$ cat src/rtl/branch_predictor.sv
// Branch prediction unit: direct-mapped BTB with 2-bit saturating counters.
// Combinational lookup for fetch; synchronous update and statistics from EX/MEM.
//
// Ports:
//   clk, reset             - clock, synchronous active-high reset
//   if_pc                  - fetch PC to look up
//   btb_hit                - entry valid and tag matches
//   predict_taken          - hit and counter says taken
//   predict_target         - stored target on hit, else 0
//   ex_mem_branch          - a conditional branch resolves this cycle
//   ex_mem_pc              - PC of the resolving branch
//   ex_mem_taken           - resolved direction
//   ex_mem_branch_target   - resolved target
//   ex_mem_pred_taken      - direction predicted at fetch
//   ex_mem_pred_target     - target predicted at fetch
//   bpu_correct            - prediction matched the resolution
//   actual_taken           - resolving branch was taken
//   stat_branches          - resolved branch count (wraps)
//   stat_mispredicts       - mispredict count (wraps)

module branch_predictor #(
    parameter int BTB_ENTRIES = 16,
    parameter int INDEX_BITS  = 4,
    parameter int PC_WIDTH    = 12,
    parameter int STAT_WIDTH  = 16
) (
    input  logic                  clk,
    input  logic                  reset,
    input  logic [PC_WIDTH-1:0]   if_pc,
    output logic                  btb_hit,
    output logic                  predict_taken,
    output logic [PC_WIDTH-1:0]   predict_target,
    input  logic                  ex_mem_branch,
    input  logic [PC_WIDTH-1:0]   ex_mem_pc,
    input  logic                  ex_mem_taken,
    input  logic [PC_WIDTH-1:0]   ex_mem_branch_target,
    input  logic                  ex_mem_pred_taken,
    input  logic [PC_WIDTH-1:0]   ex_mem_pred_target,
    output logic                  bpu_correct,
    output logic                  actual_taken,
    output logic [STAT_WIDTH-1:0] stat_branches,
    output logic [STAT_WIDTH-1:0] stat_mispredicts
);

    localparam int TAG_BITS = PC_WIDTH - INDEX_BITS - 2;

    // Table state
    logic [BTB_ENTRIES-1:0] valid_q;
    logic [BTB_ENTRIES-1:0] valid_d;
    logic [TAG_BITS-1:0]    tag_q    [BTB_ENTRIES];
    logic [TAG_BITS-1:0]    tag_d    [BTB_ENTRIES];
    logic [PC_WIDTH-1:0]    target_q [BTB_ENTRIES];
    logic [PC_WIDTH-1:0]    target_d [BTB_ENTRIES];
    logic [1:0]             ctr_q    [BTB_ENTRIES];
    logic [1:0]             ctr_d    [BTB_ENTRIES];

    // Statistics
    logic [STAT_WIDTH-1:0]  stat_branches_q;
    logic [STAT_WIDTH-1:0]  stat_branches_d;
    logic [STAT_WIDTH-1:0]  stat_mispredicts_q;
    logic [STAT_WIDTH-1:0]  stat_mispredicts_d;

    // Address split
    logic [INDEX_BITS-1:0]  lk_idx;
    logic [TAG_BITS-1:0]    lk_tag;
    logic [INDEX_BITS-1:0]  up_idx;
    logic [TAG_BITS-1:0]    up_tag;
    logic                   up_hit;
    logic                   dir_ok;
    logic                   tgt_ok;

    // Byte-offset bits carry no information for instruction addresses
    logic unused_pc_bits;
    assign unused_pc_bits = ^{if_pc[1:0], ex_mem_pc[1:0]};

    assign lk_idx = if_pc[INDEX_BITS+1:2];
    assign lk_tag = if_pc[PC_WIDTH-1:INDEX_BITS+2];
    assign up_idx = ex_mem_pc[INDEX_BITS+1:2];
    assign up_tag = ex_mem_pc[PC_WIDTH-1:INDEX_BITS+2];

    // Lookup reads the registered table, so a same-cycle update is not seen
    always_comb begin
        btb_hit        = valid_q[lk_idx] && (tag_q[lk_idx] == lk_tag);
        predict_taken  = btb_hit && ctr_q[lk_idx][1];
        predict_target = btb_hit ? target_q[lk_idx] : '0;
    end

    // Resolution check; the target only matters for a taken branch
    always_comb begin
        dir_ok      = (ex_mem_pred_taken == ex_mem_taken);
        tgt_ok      = !ex_mem_taken ||
                      (ex_mem_pred_target == ex_mem_branch_target);
        bpu_correct = 1'b1;
        if (ex_mem_branch) begin
            bpu_correct = dir_ok && tgt_ok;
        end
    end

    assign actual_taken = ex_mem_branch & ex_mem_taken;

    assign up_hit = valid_q[up_idx] && (tag_q[up_idx] == up_tag);

    // Next-state for the table and counters
    always_comb begin
        valid_d            = valid_q;
        tag_d              = tag_q;
        target_d           = target_q;
        ctr_d              = ctr_q;
        stat_branches_d    = stat_branches_q;
        stat_mispredicts_d = stat_mispredicts_q;

        if (ex_mem_branch) begin
            stat_branches_d = stat_branches_q + STAT_WIDTH'(1);
            if (!bpu_correct) begin
                stat_mispredicts_d = stat_mispredicts_q + STAT_WIDTH'(1);
            end

            if (up_hit) begin
                if (ex_mem_taken) begin
                    if (ctr_q[up_idx] != 2'd3) begin
                        ctr_d[up_idx] = ctr_q[up_idx] + 2'd1;
                    end
                    target_d[up_idx] = ex_mem_branch_target;
                end else begin
                    if (ctr_q[up_idx] != 2'd0) begin
                        ctr_d[up_idx] = ctr_q[up_idx] - 2'd1;
                    end
                end
            end else if (ex_mem_taken) begin
                // Allocate, evicting whatever aliased into this slot
                valid_d[up_idx]  = 1'b1;
                tag_d[up_idx]    = up_tag;
                target_d[up_idx] = ex_mem_branch_target;
                ctr_d[up_idx]    = 2'd2;
            end
        end
    end

    // Reset takes priority over any same-cycle resolution
    always_ff @(posedge clk) begin
        if (reset) begin
            valid_q            <= '0;
            stat_branches_q    <= '0;
            stat_mispredicts_q <= '0;
            for (int i = 0; i < BTB_ENTRIES; i++) begin
                tag_q[i]    <= '0;
                target_q[i] <= '0;
                ctr_q[i]    <= 2'd1;
            end
        end else begin
            valid_q            <= valid_d;
            tag_q              <= tag_d;
            target_q           <= target_d;
            ctr_q              <= ctr_d;
            stat_branches_q    <= stat_branches_d;
            stat_mispredicts_q <= stat_mispredicts_d;
        end
    end

    assign stat_branches    = stat_branches_q;
    assign stat_mispredicts = stat_mispredicts_q;

endmodule

$ cat config.mk
export PLATFORM = asap7
export DESIGN_NAME = branch_predictor
export DESIGN_NICKNAME = d
export VERILOG_FILES = /design/src/rtl/branch_predictor.sv
export SDC_FILE = /design/constraint.sdc
export NUM_CORES = 1
export LEC_CHECK = 0
export BUFFER_PORTS_ARGS = -buffer_cell BUFx2_ASAP7_75t_R
export CORE_ASPECT_RATIO = 1.1
export CORE_MARGIN = 1.5
export CORE_UTILIZATION = 68
export CORNER = BC
export CTS_BUF_LIST = BUFx4_ASAP7_75t_R
export DETAILED_ROUTE_END_ITERATION = 12
export PLACE_DENSITY_LB_ADDON = 0.25
export SYNTH_ARGS = -nofsm -noshare
export SYNTH_HDL_FRONTEND = slang
export SYNTH_SLANG_ARGS = --single-unit
$ cat constraint.sdc
# times in ps, capacitances in fF
create_clock -name clk -period 570 [get_ports clk]
set_input_delay 114 -clock clk [delete_from_list [all_inputs] [get_ports clk]]
set_output_delay 114 -clock clk [all_outputs]
set_load 5 [all_outputs]
# Word level (Yosys, flattened, before mapping)
# Cells that the tools add are included.
op_classes:
  addsub: 4
  n_lt_le_gt_ge: 6
  n_eq_ne: 6
  muxes: 38
  bitwise: 9
  reduce_logical: 15
ops:
  columns: ["op", "count"]
  rows:
  - ["$bwmux 192", 1]
  - ["$mux 32", 5]
  - ["$bwmux 96", 1]
  - ["$bwmux 32", 2]
  - ["$bmux 12 s4", 1]
  - ["$bmux 6 s4", 2]
  - ["$demux 12 s4", 1]
  - ["$mux 12", 4]
  - ["$add 16x1->16 const B", 2]
  - ["$or 16x16->16", 2]
  - ["$mux 6", 5]
  - ["$demux 6 s4", 1]
  - ["$and 16x16->16", 1]
  - ["$bmux 2 s4", 2]
  - ["$not 16->16", 1]
  - ["$eq 12x12->1", 1]
  - ["$eq 6x6->1", 2]
  - ["$ge 5x5->1 const B", 2]
  - ["$lt 4x5->1 const B", 2]
  - ["$mux 2", 5]
  - ["$not 4->5", 2]
  - ["$bmux 1 s4", 2]
  - ["$demux 2 s4", 1]
  - ["$logic_and 1x1->1", 6]
  - ["17 further kinds", 24]
word_totals:
  ff_bits: 368

# Longest topological paths before layout
# Gate-level depths: netlist of run 1.
depth:
  depth_word: 9
  ltp_mapped: 14
  ltp_nobuf: 9

# Least setup slack after synthesis of run 1
# No wires, ideal clock.
synth_path:
  kind: "input-to-output"
  start: "input if_pc[2]"
  end: "output predict_target[10]"
  arrival_ps: 370.7
  required_time_ps: 456.0
  setup_slack_ps: 85.3
  path_stages: 12
  n_path_buf: 5
  path_cell_list: "BUFx3 > BUFx3 > BUFx4f > BUFx3 > OA211x2 > OA21x2 > AO21x1 > AO21x1 > XNOR2x2 > AND4x1 > BUFx3 > OA21x2"
synth_via:
  elab_chain_cells: 7
synth_lines:
  columns: ["item", "line_no", "source"]
  rows:
  - ["from (decl)", "29", "input logic [PC_WIDTH-1:0] if_pc,"]
  - ["$not 4->5 (not written as such)", "83", "btb_hit = valid_q[lk_idx] && (tag_q[lk_idx] == lk_tag);"]
  - ["$bmux 6 s4", "83", null]
  - ["$mux 6 (not written as such) (2 in series)", "83", null]
  - ["$eq 6x6->1", "83", null]
  - ["$logic_and 1x1->1 (*)", "83", null]
  - ["via btb_hit", "30", "output logic btb_hit,"]
  - ["$mux 12 (*)", "85", "predict_target = btb_hit ? target_q[lk_idx] : '0;"]
  - ["to (decl)", "32", "output logic [PC_WIDTH-1:0] predict_target,"]
# Mark *: on every way through the listed nets, which the timed path passes. The rest lies on a longest branch. The select of a mux whose other input is x is not followed.

# Worst setup path after layout of run 1
layout_path:
  start: "input if_pc[4]"
  end: "output predict_target[5]"
layout_via:
  elab_chain_cells: 7
layout_lines:
  columns: ["item", "line_no"]
  rows:
  - ["$not 4->5 (not written as such)", "83, 85"]
  - ["$bmux 6 s4", "83"]
  - ["$mux 6 (not written as such) (2 in series)", "83"]
  - ["$eq 6x6->1", "83"]
  - ["$logic_and 1x1->1", "83"]
  - ["$mux 12 (*)", "85"]
# Every way passes the cells marked *; elsewhere a longest branch is shown, timed or not. The select of a mux whose other input is x is not followed.

==> results of run 1 <==
[registers in the layout (all words and copies together) (netlist names)]
register and flops:
ctr_q 32, tag_q 96, stat_branches 16, stat_mispredicts 16, target_q 192, valid_q 16
[path summary, 6_finish.rpt]
path,startpoint,to,slack [ps]
setup / recovery,if_pc[4],predict_target[5],33
hold / removal,valid_q[6],valid_q[6],37
setup reg to reg,tag_q[4],tag_q[37],230
hold reg to reg,valid_q[6],valid_q[6],37
[cell usage in the layout, fill, tap and decap left out, drive strengths merged, types with 4 or more instances in the layout]
cell type  instances
INV              244
AND3              64
AND2              28
OR4               10
DFFHQN           368
XNOR2             34
OR2               38
AOI211             4
NAND2            385
OR3              138
OA21              26
AO32               4
BUF              249
AO221             20
AOI21             37
AO21             102
AND4              13
OA211            504
OAI21            112
OA31              17
NOR3              17
NOR2              22
[logic make-up after synthesis]
kind of cell | Yosys count | share of synthesized area (%)
simple gates | 719 | 21.3
buf+inv | 461 | 9.77
flops | 368 | 35.3
xor+xnor | 35 | 1.85
compound gates | 831 | 31.7
[routing by layer]
metal / part of all wire, % / vias up / wire length (um)
M2: 33 / 12493 / 2350
M5: 3.0 / 0 / 215
M6: 0 / 0 / 0
M3: 49 / 2048 / 3530
M4: 15 / 214 / 1070
M7: 0 / - / 0
M1: - / 8485 / -
[power by group through the flow]
stage | Sequential [W] | Combinational (W) | Clock, W
2_1_floorplan | 0.00104 | 0.000249 | 0
3_3_place_gp | 0.00104 | 0.000277 | 0
3_5_place_dp | 0.00104 | 0.000280 | 0
4_1_cts | 0.00100 | 0.000281 | 0.000759
5_1_grt | 0.00100 | 0.000296 | 0.000795
6_report | 0.00100 | 0.000288 | 0.000762
[final cells by class]
class | count | area, um^2 | share of cell area, %
clock buffers | 92 | 9.39 | 3.00
clock inverters | 18 | 1.11 | 0.354
inverters | 226 | 9.96 | 3.18
multi-input cells | 1585 | 167 | 53.3
flip-flops and latches | 368 | 107 | 34.3
well taps | 162 | 4.72 | 1.51
repair buffers | 157 | 13.5 | 4.31
[stage by stage]
| stage | cells | hold WS (ps) | power (W) | setup WS [ps] | util, % |
|---|---|---|---|---|---|
| final | 2608 | 36.5 | 0.00205 | 32.9 | 71.2 |
| after global routing | 2608 | 37.5 | 0.00209 | 29.6 | 71.2 |
| after CTS | 2607 | 36.9 | 0.00204 | 39.4 | 71.1 |
| after detailed placement | 2497 | 36.6 | 0.00132 | 39.7 | 68.7 |
| after global placement | 2497 | 36.2 | 0.00131 | 41.5 | 68.7 |
| after floorplan | 2414 | 35.4 | 0.00129 | 85.3 | - |
==> metrics.md, run 1 <==
| Metric | Value |
|---|---|
| Post-CTS sizing | `0` |
| Sw power | `0.000545 W` |
| F_max | `1.86 GHz` |
| Outcome | `finished clean` |
| # fillers | `2243` |
| DP HPWL | `4620 um` |
| YS warnings | `1` |
| DR vias/cell | `8.91` |
| Setup Viol. Count Final | `0` |
| RSZ-0062 raised after global routing | `no` |
| Clock root buffer | `BUFx4` |
| Max cap viols | `0` |
| Internal power | `0.00151 W` |
| Worst Path Required | `456 ps` |
| FP Rows | `81` |
| Startpoint types | `input port` |
| Cell Pwr Density | `6560 mW/mm^2` |
| Clock-pin slew on the worst setup and hold paths | `14 ps` |
| Net Sw Frac | `26.6%` |
| Most frequent cells after synthesis | `OA211x2, NAND2x1, DFFHQNx1, INVx1, BUFx2` |
| WP depth | `12` |
| Sequential share of power | `48.9%` |
| Worst Path Max Fanout | `25` |
| Vias in the first global route | `20368` |
| VDD IR-drop max | `2.69 mV` |
| Core Region | `439 um^2` |
| Clock share of power | `37.1%` |
| Total CTS buffers | `59` |
| Iteration-0 DRC Markers | `691` |
| CTS Sinks | `368` |
| IO buf count | `96` |
| Total Die Area | `583 um^2` |
| M4 global-route usage | `4.12%` |
| IO Count | `101` |
| Fin area | `313 um^2` |
| Hold path cells | `1` |
| Vias | `23240` |
| GRT M3 Usage | `29.3%` |
| Largest stage delay on the critical path | `33 ps` |
| Post-Syn Instances | `2414` |
| Postcts setup bufs | `0` |
| Largest net degree at the start of global routing | `133` |
| Die height | `25.2 um` |
| Synth top area share | `35.3%` |
| Top FF cell, synth | `DFFHQNx1` |
| Leakage | `212 nW` |
| Gate power share | `14.0%` |
| Endpoint type of the worst setup path | `primary output` |
| TritonCTS clock tree | `done` |
| FFs w/ async S/R, synth | `0%` |
| Most common cell in the netlist | `OA211x2` |
| Worst path cell trace | `BUFx2 > INVx1 > BUFx3 > OR3x1 > AND3x1 > AO21x1 > XNOR2x2 > AND4x1 > AND4x1 > BUFx3 > OA21x2 > BUFx2` |
| Worst slew pin tran | `175 ps` |
| Min Tclk post-route | `537 ps` |
| Mapped cell area | `304 um^2` |
| Type of the worst setup path | `in -> out` |
| Post-synthesis register bit count | `368` |
| DP Area | `302 um^2` |
| Share of post-route cells with drive strength above 1 | `37.8%` |
| Drt wl/cell | `2.75 um` |
| Synth Net Count | `2467` |
| Data arrival time of the critical path | `423 ps` |
| Worst min path class | `reg -> reg` |
| Syn-to-layout area delta | `3.00%` |
| Synthesized area per cell | `0.126 um^2` |
| Pins Over Slew Limit | `0` |
| Busiest layer in global routing | `M2` |
| Fin. Hold Viols | `0` |
| Final ANT Viol Nets | `0` |
| Clk buf depth | `3` |
| Slew Limit Headroom | `45.3%` |
| H-tree levels | `2` |
| Gr ovfl total | `0` |
| GRT Total Usage | `14.3%` |
| Nets | `2450` |
| Reg2reg path depth | `11` |
| Crit path max-delay family | `buffers and inverters` |
| RePlAce Congestion | `0.604` |
| GR M2 Demand/Resource | `33.1%` |
| Post-synth top area cell | `DFFHQNx1` |
| Total negative slack | `0 ps` |
| Starting Density | `69.1%` |
| WL final | `7180 um` |
| Skew-Pair Late Insertion Delay | `82 ps` |
| Largest cells by area after synthesis | `DFFHQNx1, OA211x2, NAND2x1` |
| Number of antenna diodes | `0` |
| TritonRoute pass-1 iters | `4` |
| Hold buffers post-CTS | `0` |
| Sequential area share after synthesis | `35.3%` |
| First-pass GRT wire length | `10900 um` |
| Max stage delay cell, worst path | `BUFx2` |
| Cell variety after synth | `35` |
| # DRC | `0` |
| Final period utilization | `94.2%` |
| Die Width | `23.2 um` |
| Worst Clk Skew | `6.74 ps` |
| Buf/Inv on CP | `5` |
(Power assumes the default switching activity.)
==> run 2: changes to the inputs <==
--- a/config.mk
+++ b/config.mk
@@ -5,10 +5,11 @@
 export SDC_FILE = /design/constraint.sdc
 export NUM_CORES = 1
 export LEC_CHECK = 0
+export ABC_AREA = 1
 export BUFFER_PORTS_ARGS = -buffer_cell BUFx2_ASAP7_75t_R
 export CORE_ASPECT_RATIO = 1.1
 export CORE_MARGIN = 1.5
-export CORE_UTILIZATION = 68
+export CORE_UTILIZATION = 69
 export CORNER = BC
 export CTS_BUF_LIST = BUFx4_ASAP7_75t_R
 export DETAILED_ROUTE_END_ITERATION = 12
==> run 2 against run 1 <==
The flow now finishes with violations (slew limit). Register-to-register slack worse by 38 ps. Largest cell class unchanged. First-iteration DRC count is 10% lower. Synthesized cell count is 12% higher. Critical path depth is 2 higher. Worst hold slack worse by 0.71 ps. Power is 1.6% lower. Fmax is 1.9% lower. Non-clock buffer count is 11 lower. Core utilization is 1.2 points higher. Clock power is 5.1% lower. Global-route usage hardly changed. Sequential share of layout area is 1.5 points lower.
==> metrics.md, run 2 <==
| Metric | Value |
|---|---|
| Outcome | `finished, violations left` |
| Violated checks | `slew limit` |
| RSZ-0062 raised after global routing | `no` |
| Area occupied by multi-input gates | `179 um^2 (+7.4%)` |
| IO Count | `101 (unchanged)` |
| Leakage | `208 nW (-2.2%)` |
| Die height | `25.5 um (+1.4%)` |
| Setup Viol. Count Final | `0 (unchanged)` |
| TritonRoute pass-1 iters | `4 (unchanged)` |
| Postcts setup bufs | `0 (unchanged)` |
| Synthesized area per cell | `0.118 um^2 (-6.1%)` |
| WL final | `7250 um (+1.1%)` |
| Most frequent cells after synthesis | `AO21x1, NAND2x1, DFFHQNx1, INVx1, OA211x2` |
| Gr ovfl total | `0 (unchanged)` |
| Storage cell area | `107 um^2 (unchanged)` |
| Nets | `2734 (+12%)` |
| Wire length on M2 | `2320 um (-1.4%)` |
| Min Tclk post-route | `548 ps (+10.5 ps)` |
| Hold buffers post-CTS | `0 (unchanged)` |
| Worst Path Required | `456 ps (about the same)` |
| Fin area | `327 um^2 (+4.5%)` |
| Cell variety after synth | `40 (+14%)` |
| F_max | `1.83 GHz (-1.9%)` |
| Core Region | `452 um^2 (+2.9%)` |
| Cell Pwr Density | `6180 mW/mm^2 (-5.9%)` |
| Worst min path class | `reg -> reg` |
| DP HPWL | `4640 um (+0.57%)` |
| Total CTS buffers | `61 (+3.4%)` |
| Final period utilization | `96.1% (+1.8 points)` |
| Fin. Hold Viols | `0 (unchanged)` |
| Iteration-0 DRC Markers | `622 (-10%)` |
| Most common cell in the netlist | `AO21x1` |
| Post-route insts no fill | `2877 (+10%)` |
| CTS Sinks | `368 (unchanged)` |
| Sequential area share after synthesis | `33.7% (-1.6 points)` |
| Clock-pin slew on the worst setup and hold paths | `14 ps (about the same)` |
| Tot Pwr | `0.00202 W (-1.6%)` |
| Max cap viols | `0 (unchanged)` |
| Data arrival time of the critical path | `434 ps (+10 ps)` |
| Synth Net Count | `2746 (+11%)` |
| Startpoint types | `input port` |
| Post-CTS sizing | `0 (unchanged)` |
| DP Cell Count | `2782 (+11%)` |
| DR vias/cell | `8.33 (-6.5%)` |
| Syn-to-layout area delta | `2.78%` |
| Largest cells by area after synthesis | `DFFHQNx1, AO21x1, NAND2x1` |
| Starting Density | `70.4% (+1.3 points)` |
| YS warnings | `1 (unchanged)` |
| # fillers | `2310 (+3.0%)` |
| Top FF cell, synth | `DFFHQNx1` |
| Worst slew pin tran | `341 ps (+165 ps)` |
| Wire length on M4 | `1100 um (+2.1%)` |
| Synth top area share | `33.7% (-1.6 points)` |
| # DRC | `0 (unchanged)` |
| TritonCTS clock tree | `done` |
| Worst Path Max Fanout | `91 (+260%)` |
| Worst hold slack | `35.8 ps (-0.712 ps)` |
| Drt wl/cell | `2.52 um (-8.4%)` |
| Vias | `23966 (+3.1%)` |
| H-tree levels | `2 (unchanged)` |
| Number of flip-flops in the largest register | `192 (unchanged)` |
| RePlAce Congestion | `0.577 (-4.6%)` |
| FP Rows | `82 (+1.2%)` |
| Worst Clk Skew | `8.05 ps (+1.31 ps)` |
| Vias in the first global route | `21932 (+7.7%)` |
| Biggest regs | `target_q (192), tag_q (96), ctr_q (32)` |
| FFs w/ async S/R, synth | `0% (unchanged)` |
| GRT Total Usage | `14.2% (-0.047 points)` |
| VDD IR-drop max | `2.73 mV (+1.5%)` |
| Type of the worst setup path | `in -> out` |
| Most frequent cells in the layout | `AO21x1, NAND2x1, DFFHQNx1` |
| Clock root buffer | `BUFx4` |
| Most common cell after layout, fill and taps aside | `AO21x1` |
| Total negative slack | `0 ps (unchanged)` |
| Post-Syn Instances | `2693 (+12%)` |
| Clk buf depth | `3 (unchanged)` |
| Post-synthesis register bit count | `368 (unchanged)` |
| IO buf count | `96 (unchanged)` |
| Number of antenna diodes | `0 (unchanged)` |
| Total Die Area | `599 um^2 (+2.8%)` |
| First-pass GRT wire length | `11200 um (+3.3%)` |
| Post-synth top area cell | `DFFHQNx1` |
| Pins Over Slew Limit | `23 (+23)` |
| DP Area | `318 um^2 (+5.2%)` |
| M3 WL | `3680 um (+4.0%)` |
| Share of post-route cells with drive strength above 1 | `23.3% (-14 points)` |
| Final ANT Viol Nets | `0 (unchanged)` |
| Die Width | `23.5 um (+1.4%)` |
| Mapped cell area | `318 um^2 (+4.8%)` |
| Slew Limit Headroom | `-6.43% (-52 points)` |
| Skew-Pair Late Insertion Delay | `82 ps (about the same)` |
| Largest net degree at the start of global routing | `118 (-11%)` |
| Most flops, register | `target_q` |
| Endpoint type of the worst setup path | `primary output` |
[run 2: cell type report]
type,instances,share of cell area [%]
clock buffers,86,2.68
clock inverters,9,0.183
multi-input cells,1784,54.8
flip-flops and latches,368,32.8
inverters,320,4.34
repair buffers,146,3.73
well taps,164,1.46
[run 2: final timing paths]
check	from	end	slack, ps	depth (start not counted)
setup / recovery	if_pc[2]	predict_target[4]	22	14
hold / removal	target_q[90]	target_q[90]	36	1
setup reg to reg	tag_q[19]	ctr_q[7]	192	14
hold reg to reg	target_q[90]	target_q[90]	36	1
[run 2: critical path, cell delays in order]
cell	delay, ps
BUFx3	13
BUFx6f	28
AO21x1	34
AO21x1	16
AO21x1	17
AOI21x1	12
AOI21x1	15
OR2x2	24
OAI21x1	7
NOR2x1	9
NAND2x1	19
BUFx3	32
NOR3x1	17
BUFx2	23
[run 2: metal layers]
metal	track usage [%]	share of wire, %	up-vias
M7	0	0	-
M3	31.0	51	1916
M1	-	-	8958
M2	31.4	32	12917
M4	4.01	15	175
M6	0	0	0
M5	2.34	2.2	0
[run 2: logic make-up after synthesis]
kind of cell	count (synthesis)	synth area share, %
DFF	368	33.7
xor gates and xnor gates	26	1.31
and+or+nand+nor	738	21.7
buffers and inverters	541	9.97
AOI/OAI and AO/OA	1020	33.3
[run 2: per-stage QoR]
step / utilization [%] / setup WS [ps]
2_1_floorplan: - / 82.5
3_3_place_gp: 70.2 / 31.9
3_5_place_dp: 70.3 / 28.1
4_1_cts: 72.4 / 47.0
5_1_grt: 72.4 / 34.8
6_report: 72.4 / 22.4
[run 2: where the power goes]
group / switching [W] / internal [W] / total [W]
clock: 0.000361 / 0.000362 / 0.000723
sequential: 0.00000925 / 0.000993 / 0.00100
combinational: 0.000182 / 0.000113 / 0.000295
total: 0.000553 / 0.00147 / 0.00202
==> run 3: changes to the inputs <==
--- a/config.mk
+++ b/config.mk
@@ -13,6 +13,7 @@
 export CORNER = BC
 export CTS_BUF_LIST = BUFx4_ASAP7_75t_R
 export DETAILED_ROUTE_END_ITERATION = 12
+export GPL_TIMING_DRIVEN = 0
 export PLACE_DENSITY_LB_ADDON = 0.25
 export SYNTH_ARGS = -nofsm -noshare
 export SYNTH_HDL_FRONTEND = slang
==> run 3 against run 2 <==
The run now ends clean. Core utilization grew 2.5 points. Final area grew 3.5%. Critical path depth is the same. Clock skew shrank 1.8 ps. Clock-buffer cell count shrank 1. Clock power grew 3%. Via count grew 6.2%. Sequential cell count is the same. Fmax shrank 3.6%. Register-to-register slack gained 56 ps. Non-clock buffer count grew 151. Wire length grew 20%. Highest routed layer is now M7.
==> metrics.md, run 3 (synthesized netlist as in run 2, its figures left out) <==
| Metric | Value |
|---|---|
| Total negative slack | `0 ps (unchanged)` |
| Setup Viol. Count Final | `0 (unchanged)` |
| RSZ-0062 raised after global routing | `no` |
| WL final | `8710 um (+20%)` |
| Biggest regs | `target_q (192), tag_q (96), ctr_q (32)` |
| Worst Clk Skew | `6.29 ps (-1.76 ps)` |
| Min Tclk post-route | `568 ps (+20.7 ps)` |
| Worst Path Max Fanout | `10 (-89%)` |
| DP HPWL | `6480 um (+39%)` |
| First-pass GRT wire length | `12700 um (+13%)` |
| Final ANT Viol Nets | `0 (unchanged)` |
| Outcome | `finished clean` |
| FP Rows | `82 (unchanged)` |
| Skew-Pair Late Insertion Delay | `79 ps (-4 ps)` |
| Pins Over Slew Limit | `0 (-100%)` |
| Clk buf depth | `3 (unchanged)` |
| Data arrival time of the critical path | `454 ps (+21 ps)` |
| Total Die Area | `599 um^2 (unchanged)` |
| Worst slew pin tran | `95.2 ps (-245 ps)` |
| Number of flip-flops in the largest register | `192 (unchanged)` |
| Worst Setup SP | `if_pc[3]` |
| Clock root buffer | `BUFx4` |
| H-tree levels | `3 (+1)` |
| Reg2reg start | `tag_q[94]` |
| Total CTS buffers | `66 (+8.2%)` |
| # DRC | `0 (unchanged)` |
| CTS Sinks | `368 (unchanged)` |
| F_max | `1.76 GHz (-3.6%)` |
| Worst Hold Launch | `target_q[94]` |
| Most common cell after layout, fill and taps aside | `AO21x1` |
| M3 WL | `4310 um (+17%)` |
| Share of post-route cells with drive strength above 1 | `27.5% (+4.2 points)` |
| TritonCTS clock tree | `done` |
| IO Count | `101 (unchanged)` |
| Leakage | `215 nW (+3.7%)` |
| Slew Limit Headroom | `70.2% (+77 points)` |
| Setup ws final | `1.72 ps (-20.7 ps)` |
| Endpoint type of the worst setup path | `primary output` |
| Syn-to-layout area delta | `6.35%` |
| Finished Core Util | `74.9% (+2.5 points)` |
| Most frequent cells in the layout | `AO21x1, NAND2x1, DFFHQNx1` |
| GRT Total Usage | `16.9% (+2.7 points)` |
| Vias in the first global route | `23106 (+5.4%)` |
| Worst hold slack | `35.7 ps (-0.160 ps)` |
| Number of antenna diodes | `0 (unchanged)` |
| Max cap viols | `0 (unchanged)` |
| Wire length on M2 | `2570 um (+11%)` |
| Type of the worst setup path | `in -> out` |
| Core Region | `452 um^2 (unchanged)` |
| Iteration-0 DRC Markers | `629 (+1.1%)` |
| Cell Pwr Density | `6100 mW/mm^2 (-1.2%)` |
| Nets | `2890 (+5.7%)` |
| DR top layer | `M7` |
| Worst Path Required | `456 ps (about the same)` |
| Drt wl/cell | `2.87 um (+14%)` |
| DR vias/cell | `8.38 (+0.56%)` |
| TritonRoute pass-1 iters | `4 (unchanged)` |
| Largest net degree at the start of global routing | `11 (-91%)` |
| IO buf count | `76 (-21%)` |
| Gr ovfl total | `0 (unchanged)` |
| Place WS | `8.90 ps (-19.2 ps)` |
| Wire length on M4 | `1460 um (+33%)` |
| Die height | `25.5 um (unchanged)` |
| Clock-pin slew on the worst setup and hold paths | `14 ps (about the same)` |
| Startpoint types | `input port` |
| Final period utilization | `99.7% (+3.6 points)` |
| Tot Pwr | `0.00207 W (+2.2%)` |
| VDD IR-drop max | `2.90 mV (+6.5%)` |
| RePlAce Congestion | `0.676 (+17%)` |
| Vias | `25441 (+6.2%)` |
| Postcts setup bufs | `0 (unchanged)` |
| Worst min path class | `reg -> reg` |
| Hold buffers post-CTS | `0 (unchanged)` |
| # fillers | `2301 (-0.39%)` |
| Most flops, register | `target_q` |
| Starting Density | `70.4% (unchanged)` |
| Fin. Hold Viols | `0 (unchanged)` |
| Die Width | `23.5 um (unchanged)` |
run 3: changes by cell type in the layout (fill, tap and decap cells not counted), moves of 3 or more:
cell | before | now
BUFx12f | 0 | 4
BUFx6f | 14 | 5
BUFx3 | 37 | 12
BUFx2 | 95 | 271
INVx2 | 9 | 16
INVx1 | 313 | 316
BUFx4f | 0 | 3
run 3: layer usage:
layer / vias up / track usage (%)
M2: 13387 / 35.1
M5: 12 / 5.07
M1: 9274 / -
M4: 355 / 6.00
M7: - / 0.0563
M3: 2409 / 35.9
M6: 4 / 0
run 3: path summary, 6_finish.rpt:
kind,cells past startpoint,end,slack (ps)
worst min-delay path,1,target_q[94],36
worst max-delay path,14,predict_target[2],2
worst max register to register,13,tag_q[18],248
worst min register to register,1,target_q[94],36
run 3: metrics by stage:
stage	area [um^2]	instances
after CTS	338	3037
after detailed placement	328	2933
after global placement	328	2933
final	338	3037
after floorplan	318	2693
after global routing	338	3037
run 3: what timing repair did:
item | CTS | global route
setup endpoints to repair | 0 | 1
gates resized for setup | 0 | 1
endpoints found under the hold margin | 0 | 0
run 3: area by class of cell:
type                       count  area (um^2)  area share, %
tap                          164         4.78           1.41
multi-input combinational   1784          179           52.9
inverter                     320         14.1           4.17
clock buffer                  85         8.68           2.56
clock inverter                19         1.18          0.349
timing repair buffer          76         5.54           1.64
sequential                   368          107           31.7
buffer                       221         17.6           5.21
run 3: critical path: stages:
cell and delay [ps]:
BUFx2 22, INVx1 33, BUFx2 35, BUFx2 34
AO21x1 17, AO21x1 11, AO32x1 21, AOI21x1 12
OAI21x1 13, NOR2x1 9, NAND2x1 32, BUFx2 42
NOR3x1 22, BUFx2 24
run 3: report_power, final:
group | internal (W) | switching [W]
combinational | 0.000119 | 0.000199
sequential | 0.000993 | 0.00000998
clock | 0.000363 | 0.000380
